$ cat src/rtl/fetch_pc_if.sv
// Fetch-unit bus: branch-unit redirect inputs, instruction-memory request/response
// channel and the instruction stream handed to decode.
//
// Handshakes:
//   imem request : imem_req/imem_addr offered by fetch; the transfer happens on a
//                  rising edge where imem_req && imem_ready.
//   imem response: imem_rvalid/imem_rdata pulse for one cycle per accepted request,
//                  in order, at least one cycle after acceptance; no back-pressure.
//   decode       : if_valid/if_instr/if_pc offered by fetch; decode takes the word on
//                  a rising edge where if_valid && !if_stall, otherwise it stays
//                  held unchanged.
//   redirect     : pcjump is a single-cycle pulse qualified by jalr/ex_pc/rs1data/imm.
interface fetch_pc_if;
  logic        pcjump;
  logic        jalr;
  logic [31:0] ex_pc;
  logic [31:0] rs1data;
  logic [31:0] imm;
  logic        imem_req;
  logic [31:0] imem_addr;
  logic        imem_ready;
  logic        imem_rvalid;
  logic [31:0] imem_rdata;
  logic        if_valid;
  logic [31:0] if_instr;
  logic [31:0] if_pc;
  logic        if_stall;
  logic        misalign;

  modport master (
    input  pcjump, jalr, ex_pc, rs1data, imm,
    output imem_req, imem_addr,
    input  imem_ready, imem_rvalid, imem_rdata,
    output if_valid, if_instr, if_pc,
    input  if_stall,
    output misalign
  );

  modport slave (
    output pcjump, jalr, ex_pc, rs1data, imm,
    input  imem_req, imem_addr,
    output imem_ready, imem_rvalid, imem_rdata,
    input  if_valid, if_instr, if_pc,
    output if_stall,
    input  misalign
  );
endinterface

$ cat src/rtl/fetch_pc.sv
// Instruction-fetch front end: owns the PC, keeps one imem request in flight,
// buffers up to two fetched words (output register + hold) and squashes the
// wrong path on a branch-unit redirect.
module fetch_pc #(
  parameter logic [31:0] RESET_PC = 32'h0000_0000
) (
  input  logic       clk,
  input  logic       rst,
  fetch_pc_if.master bus
);

  logic [31:0] pc;
  logic [31:0] req_pc;
  logic        outstanding;
  logic        discard;
  logic        hold_valid;
  logic [31:0] hold_instr;
  logic [31:0] hold_pc;
  logic        out_valid;
  logic [31:0] out_instr;
  logic [31:0] out_pc;
  logic        misalign_q;

  logic [31:0] target;
  logic        resp;
  logic        deliver;
  logic        to_hold;
  logic        req;
  logic        accept;

  // Redirect target; jalr clears bit 0 of the computed address.
  always_comb begin
    target = bus.ex_pc + bus.imm;
    if (bus.jalr) target = (bus.rs1data + bus.imm) & ~32'h1;
  end

  // A response only counts while a request is outstanding, so a late word
  // arriving after reset is ignored.
  assign resp    = bus.imem_rvalid && outstanding;
  assign deliver = resp && !discard;
  // A response parked in hold this cycle fills the buffer as surely as an
  // already-valid hold, so it blocks a new request too; otherwise a third word
  // could arrive with nowhere to go.
  assign to_hold = deliver && out_valid && bus.if_stall && !bus.pcjump;
  assign req     = !misalign_q && !rst && !bus.pcjump &&
                   (!outstanding || bus.imem_rvalid) && !hold_valid && !to_hold;
  assign accept  = req && bus.imem_ready;

  assign bus.imem_req  = req;
  assign bus.imem_addr = pc;
  assign bus.if_valid  = out_valid;
  assign bus.if_instr  = out_instr;
  assign bus.if_pc     = out_pc;
  assign bus.misalign  = misalign_q;

  // PC, request tracking, hold buffer and output register; redirect wins over
  // everything except reset.
  always_ff @(posedge clk) begin
    if (rst) begin
      pc          <= RESET_PC;
      req_pc      <= RESET_PC;
      outstanding <= 1'b0;
      discard     <= 1'b0;
      hold_valid  <= 1'b0;
      hold_instr  <= 32'h0;
      hold_pc     <= 32'h0;
      out_valid   <= 1'b0;
      out_instr   <= 32'h0;
      out_pc      <= 32'h0;
      misalign_q  <= 1'b0;
    end else if (bus.pcjump) begin
      pc          <= target;
      out_valid   <= 1'b0;
      hold_valid  <= 1'b0;
      // A same-cycle response is dropped; a still-pending one must be discarded.
      outstanding <= outstanding && !bus.imem_rvalid;
      discard     <= outstanding && !bus.imem_rvalid;
      if (target[1]) misalign_q <= 1'b1;
    end else begin
      if (accept) begin
        req_pc      <= pc;
        pc          <= pc + 32'd4;
        outstanding <= 1'b1;
      end else if (resp) begin
        outstanding <= 1'b0;
      end
      if (resp && discard) discard <= 1'b0;

      if (!out_valid || !bus.if_stall) begin
        if (hold_valid) begin
          out_valid  <= 1'b1;
          out_instr  <= hold_instr;
          out_pc     <= hold_pc;
          hold_valid <= deliver;
          if (deliver) begin
            hold_instr <= bus.imem_rdata;
            hold_pc    <= req_pc;
          end
        end else if (deliver) begin
          out_valid <= 1'b1;
          out_instr <= bus.imem_rdata;
          out_pc    <= req_pc;
        end else begin
          out_valid <= 1'b0;
        end
      end else if (deliver) begin
        hold_valid <= 1'b1;
        hold_instr <= bus.imem_rdata;
        hold_pc    <= req_pc;
      end
    end
  end

endmodule

$ cat src/flat_wrapper.sv
// flat-port wrapper written by rule: the top's interface ports become plain ports
module fetch_pc_flat 
#(
  parameter logic [31:0] RESET_PC = 32'h0000_0000
)
  (clk, rst, bus_pcjump, bus_jalr, bus_ex_pc, bus_rs1data, bus_imm, bus_imem_req, bus_imem_addr, bus_imem_ready, bus_imem_rvalid, bus_imem_rdata, bus_if_valid, bus_if_instr, bus_if_pc, bus_if_stall, bus_misalign);
  fetch_pc_if bus_i ();
  input  logic clk;
  input  logic rst;
  input wire logic [$bits(bus_i.pcjump)-1:0] bus_pcjump;
  input wire logic [$bits(bus_i.jalr)-1:0] bus_jalr;
  input wire logic [$bits(bus_i.ex_pc)-1:0] bus_ex_pc;
  input wire logic [$bits(bus_i.rs1data)-1:0] bus_rs1data;
  input wire logic [$bits(bus_i.imm)-1:0] bus_imm;
  output wire logic [$bits(bus_i.imem_req)-1:0] bus_imem_req;
  output wire logic [$bits(bus_i.imem_addr)-1:0] bus_imem_addr;
  input wire logic [$bits(bus_i.imem_ready)-1:0] bus_imem_ready;
  input wire logic [$bits(bus_i.imem_rvalid)-1:0] bus_imem_rvalid;
  input wire logic [$bits(bus_i.imem_rdata)-1:0] bus_imem_rdata;
  output wire logic [$bits(bus_i.if_valid)-1:0] bus_if_valid;
  output wire logic [$bits(bus_i.if_instr)-1:0] bus_if_instr;
  output wire logic [$bits(bus_i.if_pc)-1:0] bus_if_pc;
  input wire logic [$bits(bus_i.if_stall)-1:0] bus_if_stall;
  output wire logic [$bits(bus_i.misalign)-1:0] bus_misalign;
  assign bus_i.pcjump = bus_pcjump;
  assign bus_i.jalr = bus_jalr;
  assign bus_i.ex_pc = bus_ex_pc;
  assign bus_i.rs1data = bus_rs1data;
  assign bus_i.imm = bus_imm;
  assign bus_imem_req = bus_i.imem_req;
  assign bus_imem_addr = bus_i.imem_addr;
  assign bus_i.imem_ready = bus_imem_ready;
  assign bus_i.imem_rvalid = bus_imem_rvalid;
  assign bus_i.imem_rdata = bus_imem_rdata;
  assign bus_if_valid = bus_i.if_valid;
  assign bus_if_instr = bus_i.if_instr;
  assign bus_if_pc = bus_i.if_pc;
  assign bus_i.if_stall = bus_if_stall;
  assign bus_misalign = bus_i.misalign;
  fetch_pc #(.RESET_PC(RESET_PC)) u_core (.clk(clk), .rst(rst), .bus(bus_i));
endmodule
$ cat config.mk
export PLATFORM = ihp-sg13g2
export DESIGN_NAME = fetch_pc_flat
export DESIGN_NICKNAME = d
export VERILOG_FILES = /design/src/rtl/fetch_pc_if.sv /design/src/rtl/fetch_pc.sv /design/src/flat_wrapper.sv
export SDC_FILE = /design/constraint.sdc
export NUM_CORES = 1
export LEC_CHECK = 0
export ABC_AREA = 0
export ABC_CLOCK_PERIOD_IN_PS = 2800
export BUFFER_PORTS_ARGS = -buffer_cell sg13g2_buf_2
export CAP_MARGIN = 20
export CORE_MARGIN = 25
export CORE_UTILIZATION = 35
export CTS_CLUSTER_DIAMETER = 80
export DETAILED_ROUTE_END_ITERATION = 10
export SLEW_MARGIN = 20
export SYNTH_ARGS = -nofsm -noshare
export SYNTH_HDL_FRONTEND = slang
export SYNTH_SLANG_ARGS = --single-unit
$ cat constraint.sdc
create_clock -name clk -period 2.8 [get_ports clk]
set_clock_uncertainty 0.15 [all_clocks]
set_input_delay 0.14 -clock clk [delete_from_list [all_inputs] [get_ports clk]]
set_output_delay 0.14 -clock clk [all_outputs]
set_load 0.05 [all_outputs]
==> flow_summary.json, run 1 <==
{
  "cp-end-kind": "register",
  "fanout_violations": 1,
  "hp-class": "in -> reg",
  "avgSynthCellArea_um2": 13.69,
  "core-area_um2": 64550,
  "wl_metal3_um": 25950,
  "maxCapViolCount": 0,
  "fill_cells": 4025,
  "max_slew_margin": 0.8675,
  "start_util": 0.3545,
  "drt-initial-drc-count": 590,
  "antenna_found_initial": 0,
  "root_buffer": "buf_8",
  "synth_area_um2": 22880,
  "critPathKind": "in -> reg",
  "startpoint": "bus_imm[14]",
  "synthTopCellsByCount": "a21oi_1, nand2_1, nor2_1",
  "final_layout_size_suffix_gt1_frac": 0.1347,
  "track_usage": 0.07417,
  "netlist.area_leader.share": 0.4217,
  "cts-buffers-inserted": 49,
  "r2r-start": "u_core.bus.imem_addr[5]$_SDFFE_PP0P_",
  "netlist.top_cell.by_area": "dfrbpq_1",
  "r2r_slack_ns": 0.28,
  "wl_metal2_um": 26790,
  "wl_per_cell_um": 24.03,
  "crit_chain": "dlygate4sd3_1, buf_2, buf_2, a22oi_1, o21ai_1, and4_1, a21o_1, a21o_1, inv_1, a221oi_1, nor4_2, or2_1, a22oi_1, nand4_1, xnor2_1, dlygate4sd3_1, a221oi_1",
  "instances_no_fill": 2242,
  "tightest_slew_ns": 0.3323,
  "start_kind": "input port",
  "overflow": 0,
  "cp.depth": 17,
  "vias_per_cell": 5.517,
  "crit_buf_inv": 5,
  "place_inst": 2098,
  "metal4_usage": 0.001781,
  "final-max-slew-violation-count": 0,
  "rsz0062_at_grt": "true",
  "seq_power_share": 0.529,
  "critical_path_arrival_ns": 2.82,
  "placed_cell_area_um2": 26310,
  "dieArea_um2": 93450,
  "synth_most_common_cell": "a21oi_1",
  "power-per-cell-area_nw_per_um2": 254.9,
  "swShare": 0.1957,
  "die_width_um": 305.7,
  "area_delta_synth_final_pct": 27.65,
  "irDropWorstVdd_mv": 2.963,
  "fin_crit_ns": 2.734,
  "setup_tns_ns": 0,
  "pwr-share-clk": 0.346,
  "power.leakage_nw": 2339,
  "cts_tree": "done",
  "clock_path_buffers": 3,
  "route.metal4.wl_um": 1129,
  "place.gp.congestion": 0.5629,
  "grt_pass1_vias": 12570,
  "clk_pin_slew_ns": 0.03,
  "portBuffers": 233,
  "routed_wl_um": 53870,
  "post-route-drc-count": 0,
  "ys_ff_latch": 197,
  "r2r_end": "u_core.bus.imem_addr[31]$_SDFFE_PP0P_",
  "cts_sinks": 197,
  "globalRoutemetal2Util": 0.1701,
  "rows": 67,
  "reg2reg_depth": 14,
  "vias": 12370,
  "cpPeakStageDelay_ns": 0.39,
  "max_freq_mhz": 365.7,
  "comb_power_share": 0.125,
  "outcome": "complete, but fails checks",
  "finalSetupViolCount": 0,
  "io_pins": 234,
  "cp_top_family": "buffers and inverters",
  "grt_pass1_wl_um": 82590,
  "busiest_layer": "Metal2",
  "synth_area_leaders": "dfrbpq_1, a21oi_1, nand2_1, nor2_1, xnor2_1",
  "ys_seq_area_frac": 0.4217,
  "diodes": 0,
  "dr.pass1.iters": 4,
  "taps": 0,
  "ys_types": 35,
  "use_metal3": 0.1287,
  "grt_max_degree": 17,
  "violations": "max-fanout violations",
  "antenna_left": 0,
  "final_net_count": 2374,
  "postLayoutCoreUtil": 0.4525,
  "clock_latency_ns": 0.38,
  "path_max_fanout": 6,
  "finalCritPeriodShare": 0.9766,
  "p_int_mw": 5.986,
  "crit_path_top_delay_cell": "dlygate4sd3_1",
  "yosysWarnings": 1,
  "stdcell_area_um2": 29210,
  "hold_violations": 0,
  "netSwitchingPower_mw": 1.457,
  "hpwl_um": 43520,
  "p_total_mw": 7.445,
  "required_ns": 2.89,
  "crit_path_end": "u_core.bus.imem_addr[21]$_SDFFE_PP0P_",
  "syn_inst": 1672,
  "synth_ff_type": "dfrbpq_1",
  "h-tree-depth": 5,
  "fp.dieH_um": 305.7
}
-- logic make-up (layout without fill, tap and decap cells) --
family / after synthesis / after routing / synth area share
flip-flops: 197 / 197 / 0.4217
other: 1 / 197 / 0.0003172
AND/OR/NAND/NOR: 699 / 699 / 0.2485
XOR/XNOR: 106 / 106 / 0.06724
buffers and inverters: 183 / 557 / 0.05868
AO/OA/AOI/OAI: 481 / 481 / 0.1996
multiplexers: 5 / 5 / 0.003965
-- metrics by stage --
stage	worst slack (ns)	hold slack (ns)
2_1_floorplan	0.2804	0.09576
5_1_grt	-0.04952	0.02539
3_5_place_dp	0.03290	0.1397
4_1_cts	0.02008	0.01263
3_3_place_gp	0.1377	0.1341
6_report	0.06555	0.03748
-- cell usage in the layout (no fill, tap or decap), drive strengths merged, types with 55 or more instances in the layout --
cell	Yosys	routed
nand2	257	257
dfrbpq	197	197
inv	50	55
nor2	228	228
xnor2	74	74
and2	86	86
dlygate4sd3	0	74
tiehi	1	197
buf	133	427
a21oi	330	330
o21ai	98	98
-- layout make-up --
type                            instances  area, um^2  area share
Multi-Input combinational cell       1291       11900      0.4074
Timing Repair Buffer                  453        4424      0.1514
Inverter                               50       275.8    0.009442
Clock inverter                          5       27.22   0.0009317
Clock buffer                           49        1504     0.05149
Sequential cell                       197        9651      0.3304
Tie cell                              197        1430     0.04895
-- registers in the layout (all words and copies together) (netlist names) --
name                  cells
u_core.bus.if_instr      32
u_core.bus.misalign       1
u_core.bus.if_valid       1
u_core.discard            1
u_core.outstanding        1
u_core.hold_pc           32
u_core.bus.imem_addr     32
u_core.hold_valid         1
u_core.hold_instr        32
u_core.req_pc            32
u_core.bus.if_pc         32
-- repair_timing --
| item | CTS | global route |
|---|---|---|
| endpoints found under the hold margin | 99 | 0 |
| setup buffers | 0 | 16 |
| endpoints found under the setup margin | 0 | 6 |
| hold buffers | 75 | 0 |
| gates resized for setup | 0 | 9 |
-- power by group through the flow --
| stage | clock network (mW) | logic, mW | registers [mW] |
|---|---|---|---|
| 3_5_place_dp | 0 | 0.823 | 3.97 |
| 2_1_floorplan | 0 | 0.497 | 4.04 |
| 6_report | 2.58 | 0.932 | 3.94 |
| 3_3_place_gp | 0 | 0.808 | 3.97 |
| 5_1_grt | 2.75 | 1.02 | 3.94 |
| 4_1_cts | 2.62 | 0.916 | 3.94 |
-- layer usage --
layer   part of all wire  vias to the layer above
Metal5                 0                        -
Metal3              0.48                      197
Metal2              0.50                     5504
Metal1                 -                     6669
Metal4             0.021                        0
-- worst reg2reg max path, delay by kind of cell, from the launching register on --
kind                   cells  stage delay [ns]
AOI/OAI and AO/OA          2             0.17
buffers and inverters      1             0.08
and+or+nand+nor           11             1.76
DFF                        1             0.25
-- worst min-delay path by stage --
stage	from	depth (start not counted)	endpoint	slack (ns)
3_3_place_gp	u_core.hold_instr[28]$_SDFFE_PP0P_	2	u_core.hold_instr[28]$_SDFFE_PP0P_	0.13
3_5_place_dp	u_core.hold_instr[0]$_SDFFE_PP0P_	2	u_core.hold_instr[0]$_SDFFE_PP0P_	0.14
5_1_grt	bus_rs1data[29]	5	u_core.bus.imem_addr[29]$_SDFFE_PP0P_	0.03
2_1_floorplan	bus_imem_rdata[0]	2	u_core.hold_instr[0]$_SDFFE_PP0P_	0.1
6_report	bus_ex_pc[25]	6	u_core.bus.imem_addr[25]$_SDFFE_PP0P_	0.04
4_1_cts	bus_ex_pc[25]	6	u_core.bus.imem_addr[25]$_SDFFE_PP0P_	0.01
Power figures use the tool's default switching activity.
==> run 2, diff against run 1 <==
--- a/config.mk
+++ b/config.mk
@@ -10,8 +10,11 @@
 export BUFFER_PORTS_ARGS = -buffer_cell sg13g2_buf_2
 export CAP_MARGIN = 20
+export CELL_PAD_IN_SITES_DETAIL_PLACEMENT = 2
+export CELL_PAD_IN_SITES_GLOBAL_PLACEMENT = 2
 export CORE_MARGIN = 25
 export CORE_UTILIZATION = 35
 export CTS_CLUSTER_DIAMETER = 80
 export DETAILED_ROUTE_END_ITERATION = 10
+export PLACE_DENSITY_LB_ADDON = 0.1
 export SLEW_MARGIN = 20
 export SYNTH_ARGS = -nofsm -noshare
--- a/constraint.sdc
+++ b/constraint.sdc
@@ -3,3 +3,3 @@
 set_input_delay 0.14 -clock clk [delete_from_list [all_inputs] [get_ports clk]]
 set_output_delay 0.14 -clock clk [all_outputs]
-set_load 0.05 [all_outputs]
+set_load 0.01 [all_outputs]
==> run 2 against run 1 <==
Net effect: the run still ends with max-fanout violations unresolved; sequential power hardly changed; final cell count is 0.36% lower; flip-flop and latch count stayed put; worst setup slack better by 0.012 ns; clock power hardly changed; fmax is 0.45% higher; first-iteration DRC count is 15% lower; count of clock-buffer cells in the layout stayed put; non-clock buffer count is 8 lower; wire length is 12% higher; highest routed layer unchanged; critical path depth stayed put; combinational power is 8.6% lower.
==> flow_summary.json, run 2 (same netlist as run 1, synthesis figures left out) <==
{
  "outcome": "complete, but fails checks",
  "violations": "max-fanout violations",
  "cpPeakStageDelay_ns": 0.39,
  "route.metal4.wl_um": 242,
  "post-route-drc-count": 0,
  "taps": 0,
  "clock_path_buffers": 3,
  "postLayoutCoreUtil": 0.4507,
  "wl_metal2_um": 34060,
  "dieArea_um2": 93450,
  "cp_common_cell": "o21ai_1",
  "grt_pass1_vias": 13700,
  "final-max-slew-violation-count": 0,
  "power-per-cell-area_nw_per_um2": 253.5,
  "irDropWorstVdd_mv": 9.069,
  "critPathKind": "in -> reg",
  "r2r_end": "u_core.bus.imem_addr[31]$_SDFFE_PP0P_",
  "io_pins": 234,
  "critical_path_arrival_ns": 2.84,
  "finalCritPeriodShare": 0.9722,
  "worstHoldPathCells": 5,
  "reg2reg_depth": 14,
  "h-tree-depth": 5,
  "grt_pass1_wl_um": 93700,
  "crit_path_top_delay_cell": "dlygate4sd3_1",
  "vias_per_cell": 5.516,
  "antenna_found_initial": 0,
  "clock_latency_ns": 0.38,
  "portBuffers": 233,
  "worstHoldStart": "bus_rs1data[27]",
  "timing.hold.worst_endpoint": "u_core.bus.imem_addr[27]$_SDFFE_PP0P_",
  "vias": 12320,
  "final_layout_size_suffix_gt1_frac": 0.1370,
  "crit_chain": "dlygate4sd3_1, buf_2, nor2_1, nor4_2, o21ai_1, a21oi_1, a21oi_2, a21oi_2, o21ai_1, a21o_2, a221oi_1, nor3_1, xor2_1, o21ai_1, xnor2_1, a21oi_1, dlygate4sd3_1",
  "routed_wl_um": 60410,
  "final_common_cell": "a21oi_1",
  "max_slew_margin": 0.8051,
  "finalSetupViolCount": 0,
  "tightest_slew_ns": 0.4887,
  "dr.pass1.iters": 5,
  "wl_per_cell_um": 27.04,
  "core-area_um2": 64550,
  "r2r_slack_ns": 0.32,
  "cp-end-kind": "register",
  "overflow": 0,
  "cts_tree": "done",
  "topRoutingLayerUsed": "Metal4",
  "power.leakage_nw": 2294,
  "cts-buffers-inserted": 49,
  "track_usage": 0.08409,
  "grt_max_degree": 17,
  "root_buffer": "buf_8",
  "rows": 67,
  "antenna_left": 0,
  "mostFrequentLayoutCells": "a21oi_1, nand2_1, buf_2",
  "path_max_fanout": 7,
  "rsz0062_at_grt": "true",
  "drt-initial-drc-count": 501,
  "required_ns": 2.91,
  "maxCapViolCount": 0,
  "diodes": 0,
  "hp-class": "in -> reg",
  "fanout_violations": 1,
  "max_freq_mhz": 367.3,
  "wl_metal3_um": 26100,
  "final_net_count": 2366,
  "place.gp.congestion": 0.5352,
  "p_total_mw": 7.375,
  "start_util": 0.3545,
  "die_width_um": 305.7,
  "area_delta_synth_final_pct": 27.14,
  "hpwl_um": 49030,
  "fp.dieH_um": 305.7,
  "cts_sinks": 197,
  "hold_violations": 0,
  "start_kind": "input port",
  "clk_pin_slew_ns": 0.03,
  "r2r-start": "u_core.bus.imem_addr[5]$_SDFFE_PP0P_",
  "fin_crit_ns": 2.722
}
## run 2: cell types whose count changed in the layout (fill, tap and decap cells not counted), moves of 2 or more
cell | previous run | this run
dlygate4sd3_1 | 74 | 68
buf_2 | 235 | 238
nor4_2 | 4 | 6
buf_1 | 140 | 138
nor4_1 | 8 | 6
## run 2: final cells by class
| class | count | area (um^2) |
|---|---|---|
| Clock buffer | 49 | 1504 |
| Clock inverter | 5 | 27.22 |
| Fill cell | 4427 | 35460 |
| Inverter | 50 | 274.0 |
| Multi-Input combinational cell | 1291 | 11920 |
| Sequential cell | 197 | 9651 |
| Tie cell | 197 | 1430 |
| Timing Repair Buffer | 445 | 4286 |
## run 2: worst max path at each step
stage / start / slack, ns / endpoint / cells past startpoint
3_3_place_gp: bus_imm[6] / 0.10 / u_core.bus.imem_addr[21]$_SDFFE_PP0P_ / 17
5_1_grt: bus_imm[2] / -0.09 / u_core.bus.imem_addr[21]$_SDFFE_PP0P_ / 18
6_report: bus_imm[2] / 0.08 / u_core.bus.imem_addr[19]$_SDFFE_PP0P_ / 17
3_5_place_dp: bus_imm[8] / 0.03 / u_core.bus.imem_addr[31]$_SDFFE_PP0P_ / 16
4_1_cts: bus_imm[2] / 0.006 / u_core.bus.imem_addr[19]$_SDFFE_PP0P_ / 17
2_1_floorplan: bus_ex_pc[4] / 0.48 / u_core.bus.imem_addr[31]$_SDFFE_PP0P_ / 16
## run 2: timing repair
item / in CTS / in global routing
setup buffers: 0 / 5
hold buffers: 68 / 0
endpoints found under the hold margin: 101 / 0
endpoints found under the setup margin: 0 / 11
gates resized for setup: 0 / 8
## run 2: per-layer routing
| layer | global-route usage | up-vias |
|---|---|---|
| Metal1 | - | 6665 |
| Metal2 | 0.2130 | 5623 |
| Metal3 | 0.1315 | 35 |
| Metal4 | 0 | 0 |
| Metal5 | 0 | - |
## run 2: where the power goes
part,internal (mW),switching [mW]
clock network,1.70,0.881
registers,3.89,0.0493
logic,0.372,0.480
total,5.96,1.41
## run 2: worst max-delay path: cells and delay by family
family	cells	cell delay, ns
buffers and inverters	3	0.87
XOR/XNOR	2	0.23
AND/OR/NAND/NOR	3	0.39
AO/OA/AOI/OAI	9	1.21
## run 2: metrics by stage
stage / setup TNS (ns) / hold slack [ns] / area, um^2 / instances / worst slack (ns)
2_1_floorplan: 0 / 0.09576 / 24310 / 1868 / 0.4823
3_3_place_gp: 0 / 0.1343 / 26370 / 2107 / 0.1015
3_5_place_dp: 0 / 0.1395 / 26370 / 2107 / 0.02615
4_1_cts: 0 / 0.01422 / 29010 / 2229 / 0.006414
5_1_grt: -0.2454 / 0.02244 / 29090 / 2234 / -0.08785
6_report: 0 / 0.03244 / 29090 / 2234 / 0.07778
==> run 3, diff against run 2 <==
CORE_UTILIZATION = 36   (was 35)
==> run 3 against run 2 <==
Net effect: count of clock-buffer cells in the layout stayed put; fmax grew 1.9%; combinational power about the same; critical path depth unchanged; the flow still finishes with violations (max-fanout violations); critical endpoint is now u_core.bus.imem_addr[30]$_SDFFE_PP0P_; sequential share of layout area is 0.058 points lower; register-to-register slack worse by 0.11 ns; via count fell by 0.32%; flip-flop and latch count unchanged; worst setup slack gained 0.051 ns; wire length rose by 0.37%; final area up 0.17%; non-clock buffer count increased by 3.
==> flow_summary.json, run 3 (same netlist as run 1, synthesis figures left out) <==
{
  "outcome": "complete, but fails checks",
  "violations": "max-fanout violations",
  "area_delta_synth_final_pct": 27.36,
  "portBuffers": 233,
  "final_common_cell": "a21oi_1",
  "cts-buffers-inserted": 49,
  "antenna_left": 0,
  "tightest_slew_ns": 0.5582,
  "track_usage": 0.08763,
  "fanout_violations": 1,
  "overflow": 0,
  "rsz0062_at_grt": "true",
  "hpwl_um": 48800,
  "dieArea_um2": 91280,
  "r2r_slack_ns": 0.21,
  "hp-class": "in -> reg",
  "h-tree-depth": 5,
  "rows": 66,
  "cts_tree": "done",
  "finalCritPeriodShare": 0.9541,
  "clk_pin_slew_ns": 0.03,
  "antenna_found_initial": 0,
  "taps": 0,
  "setup_slack_ns": 0.1284,
  "grt_pass1_wl_um": 94900,
  "core-area_um2": 62750,
  "mostFrequentLayoutCells": "a21oi_1, nand2_1, buf_2",
  "final_net_count": 2369,
  "whs_ns": 0.02371,
  "r2r_end": "u_core.bus.imem_addr[30]$_SDFFE_PP0P_",
  "r2r-start": "u_core.bus.imem_addr[4]$_SDFFE_PP0P_",
  "drt-initial-drc-count": 531,
  "irDropWorstVdd_mv": 12.79,
  "cts_sinks": 197,
  "diodes": 0,
  "finalSetupViolCount": 0,
  "routed_wl_um": 60630,
  "setup_tns_ns": 0,
  "vias": 12280,
  "dp_slack_ns": -0.01610,
  "required_ns": 2.91,
  "clock_latency_ns": 0.38,
  "io_pins": 234,
  "wl_per_cell_um": 27.10,
  "reg2reg_depth": 13,
  "worstHoldStart": "bus_rs1data[22]",
  "postLayoutCoreUtil": 0.4645,
  "grt_max_degree": 17,
  "power.leakage_nw": 2186,
  "vias_per_cell": 5.491,
  "worstHoldPathCells": 5,
  "path_max_fanout": 6,
  "regArea_um2": 9651,
  "final_layout_size_suffix_gt1_frac": 0.1346,
  "dr.pass1.iters": 5,
  "die_width_um": 302.1,
  "grt_pass1_vias": 13860,
  "fin_crit_ns": 2.672,
  "power-per-cell-area_nw_per_um2": 252.7,
  "critical_path_arrival_ns": 2.78,
  "cp-end-kind": "register",
  "final-max-slew-violation-count": 0,
  "startpoint": "bus_imm[20]",
  "clock_path_buffers": 3,
  "fp.dieH_um": 302.1,
  "max_freq_mhz": 374.3,
  "post-route-drc-count": 0,
  "hold_violations": 0,
  "maxCapViolCount": 0,
  "fill_cells": 4254,
  "start_kind": "input port",
  "timing.hold.worst_endpoint": "u_core.bus.imem_addr[22]$_SDFFE_PP0P_",
  "multi_input_area_um2": 11910,
  "max_slew_margin": 0.7774,
  "start_util": 0.3647,
  "critPathKind": "in -> reg",
  "root_buffer": "buf_8",
  "place.gp.congestion": 0.5241
}
==> run 3: final cells by class <==
| type | instances | area share |
|---|---|---|
| inverter | 50 | 0.009400 |
| sequential | 197 | 0.3311 |
| clock buffer | 49 | 0.05161 |
| tie | 197 | 0.04906 |
| clock inverter | 5 | 0.0009338 |
| multi-input combinational | 1291 | 0.4087 |
| timing repair buffer | 448 | 0.1492 |
==> run 3: report_power, final <==
group          total, mW  switching, mW  internal (mW)
logic              0.855          0.481          0.373
clock network       2.57          0.867           1.70
registers           3.94         0.0494           3.89
==> run 3: how the worst max path moves through the flow <==
stage | cells past startpoint | to | slack [ns]
after floorplan | 16 | u_core.bus.imem_addr[31]$_SDFFE_PP0P_ | 0.48
after global placement | 16 | u_core.bus.imem_addr[31]$_SDFFE_PP0P_ | 0.10
after detailed placement | 16 | u_core.bus.imem_addr[31]$_SDFFE_PP0P_ | -0.02
after CTS | 17 | u_core.bus.imem_addr[30]$_SDFFE_PP0P_ | 0.04
after global routing | 17 | u_core.bus.imem_addr[30]$_SDFFE_PP0P_ | -0.05
final | 17 | u_core.bus.imem_addr[30]$_SDFFE_PP0P_ | 0.13
==> run 3: metrics by stage <==
step	instances	cell area (um^2)	total power, mW
6_report	2237	29140	7.364
4_1_cts	2229	29050	7.410
2_1_floorplan	1868	24310	4.459
3_5_place_dp	2102	26330	4.749
3_3_place_gp	2102	26330	4.722
5_1_grt	2237	29140	7.657
==> run 3: routing by layer <==
| layer | wire length (um) | track usage | up-vias |
|---|---|---|---|
| Metal4 | 528 | 0 | 0 |
| Metal2 | 33700 | 0.2218 | 5542 |
| Metal1 | - | - | 6664 |
| Metal3 | 26410 | 0.1373 | 77 |
| Metal5 | 0 | 0 | - |
==> run 3: what timing repair did <==
action                                  CTS  global route
setup buffers                             0             8
resized for setup                         0             6
hold buffers                             73             0
endpoints found under the setup margin    0             5
hold endpoints to repair                 99             0
==> run 3: worst max-delay path, cell delays in order <==
cell and delay [ns]:
dlygate4sd3_1 0.36, buf_2 0.11, inv_1 0.09, a221oi_1 0.13, nor3_2 0.16, nand4_1 0.14
a221oi_1 0.16, buf_2 0.15, o21ai_1 0.14, o21ai_1 0.09, nand3_1 0.14, a221oi_1 0.19
xnor2_1 0.10, o21ai_1 0.11, xnor2_1 0.11, a21oi_1 0.07, dlygate4sd3_1 0.39
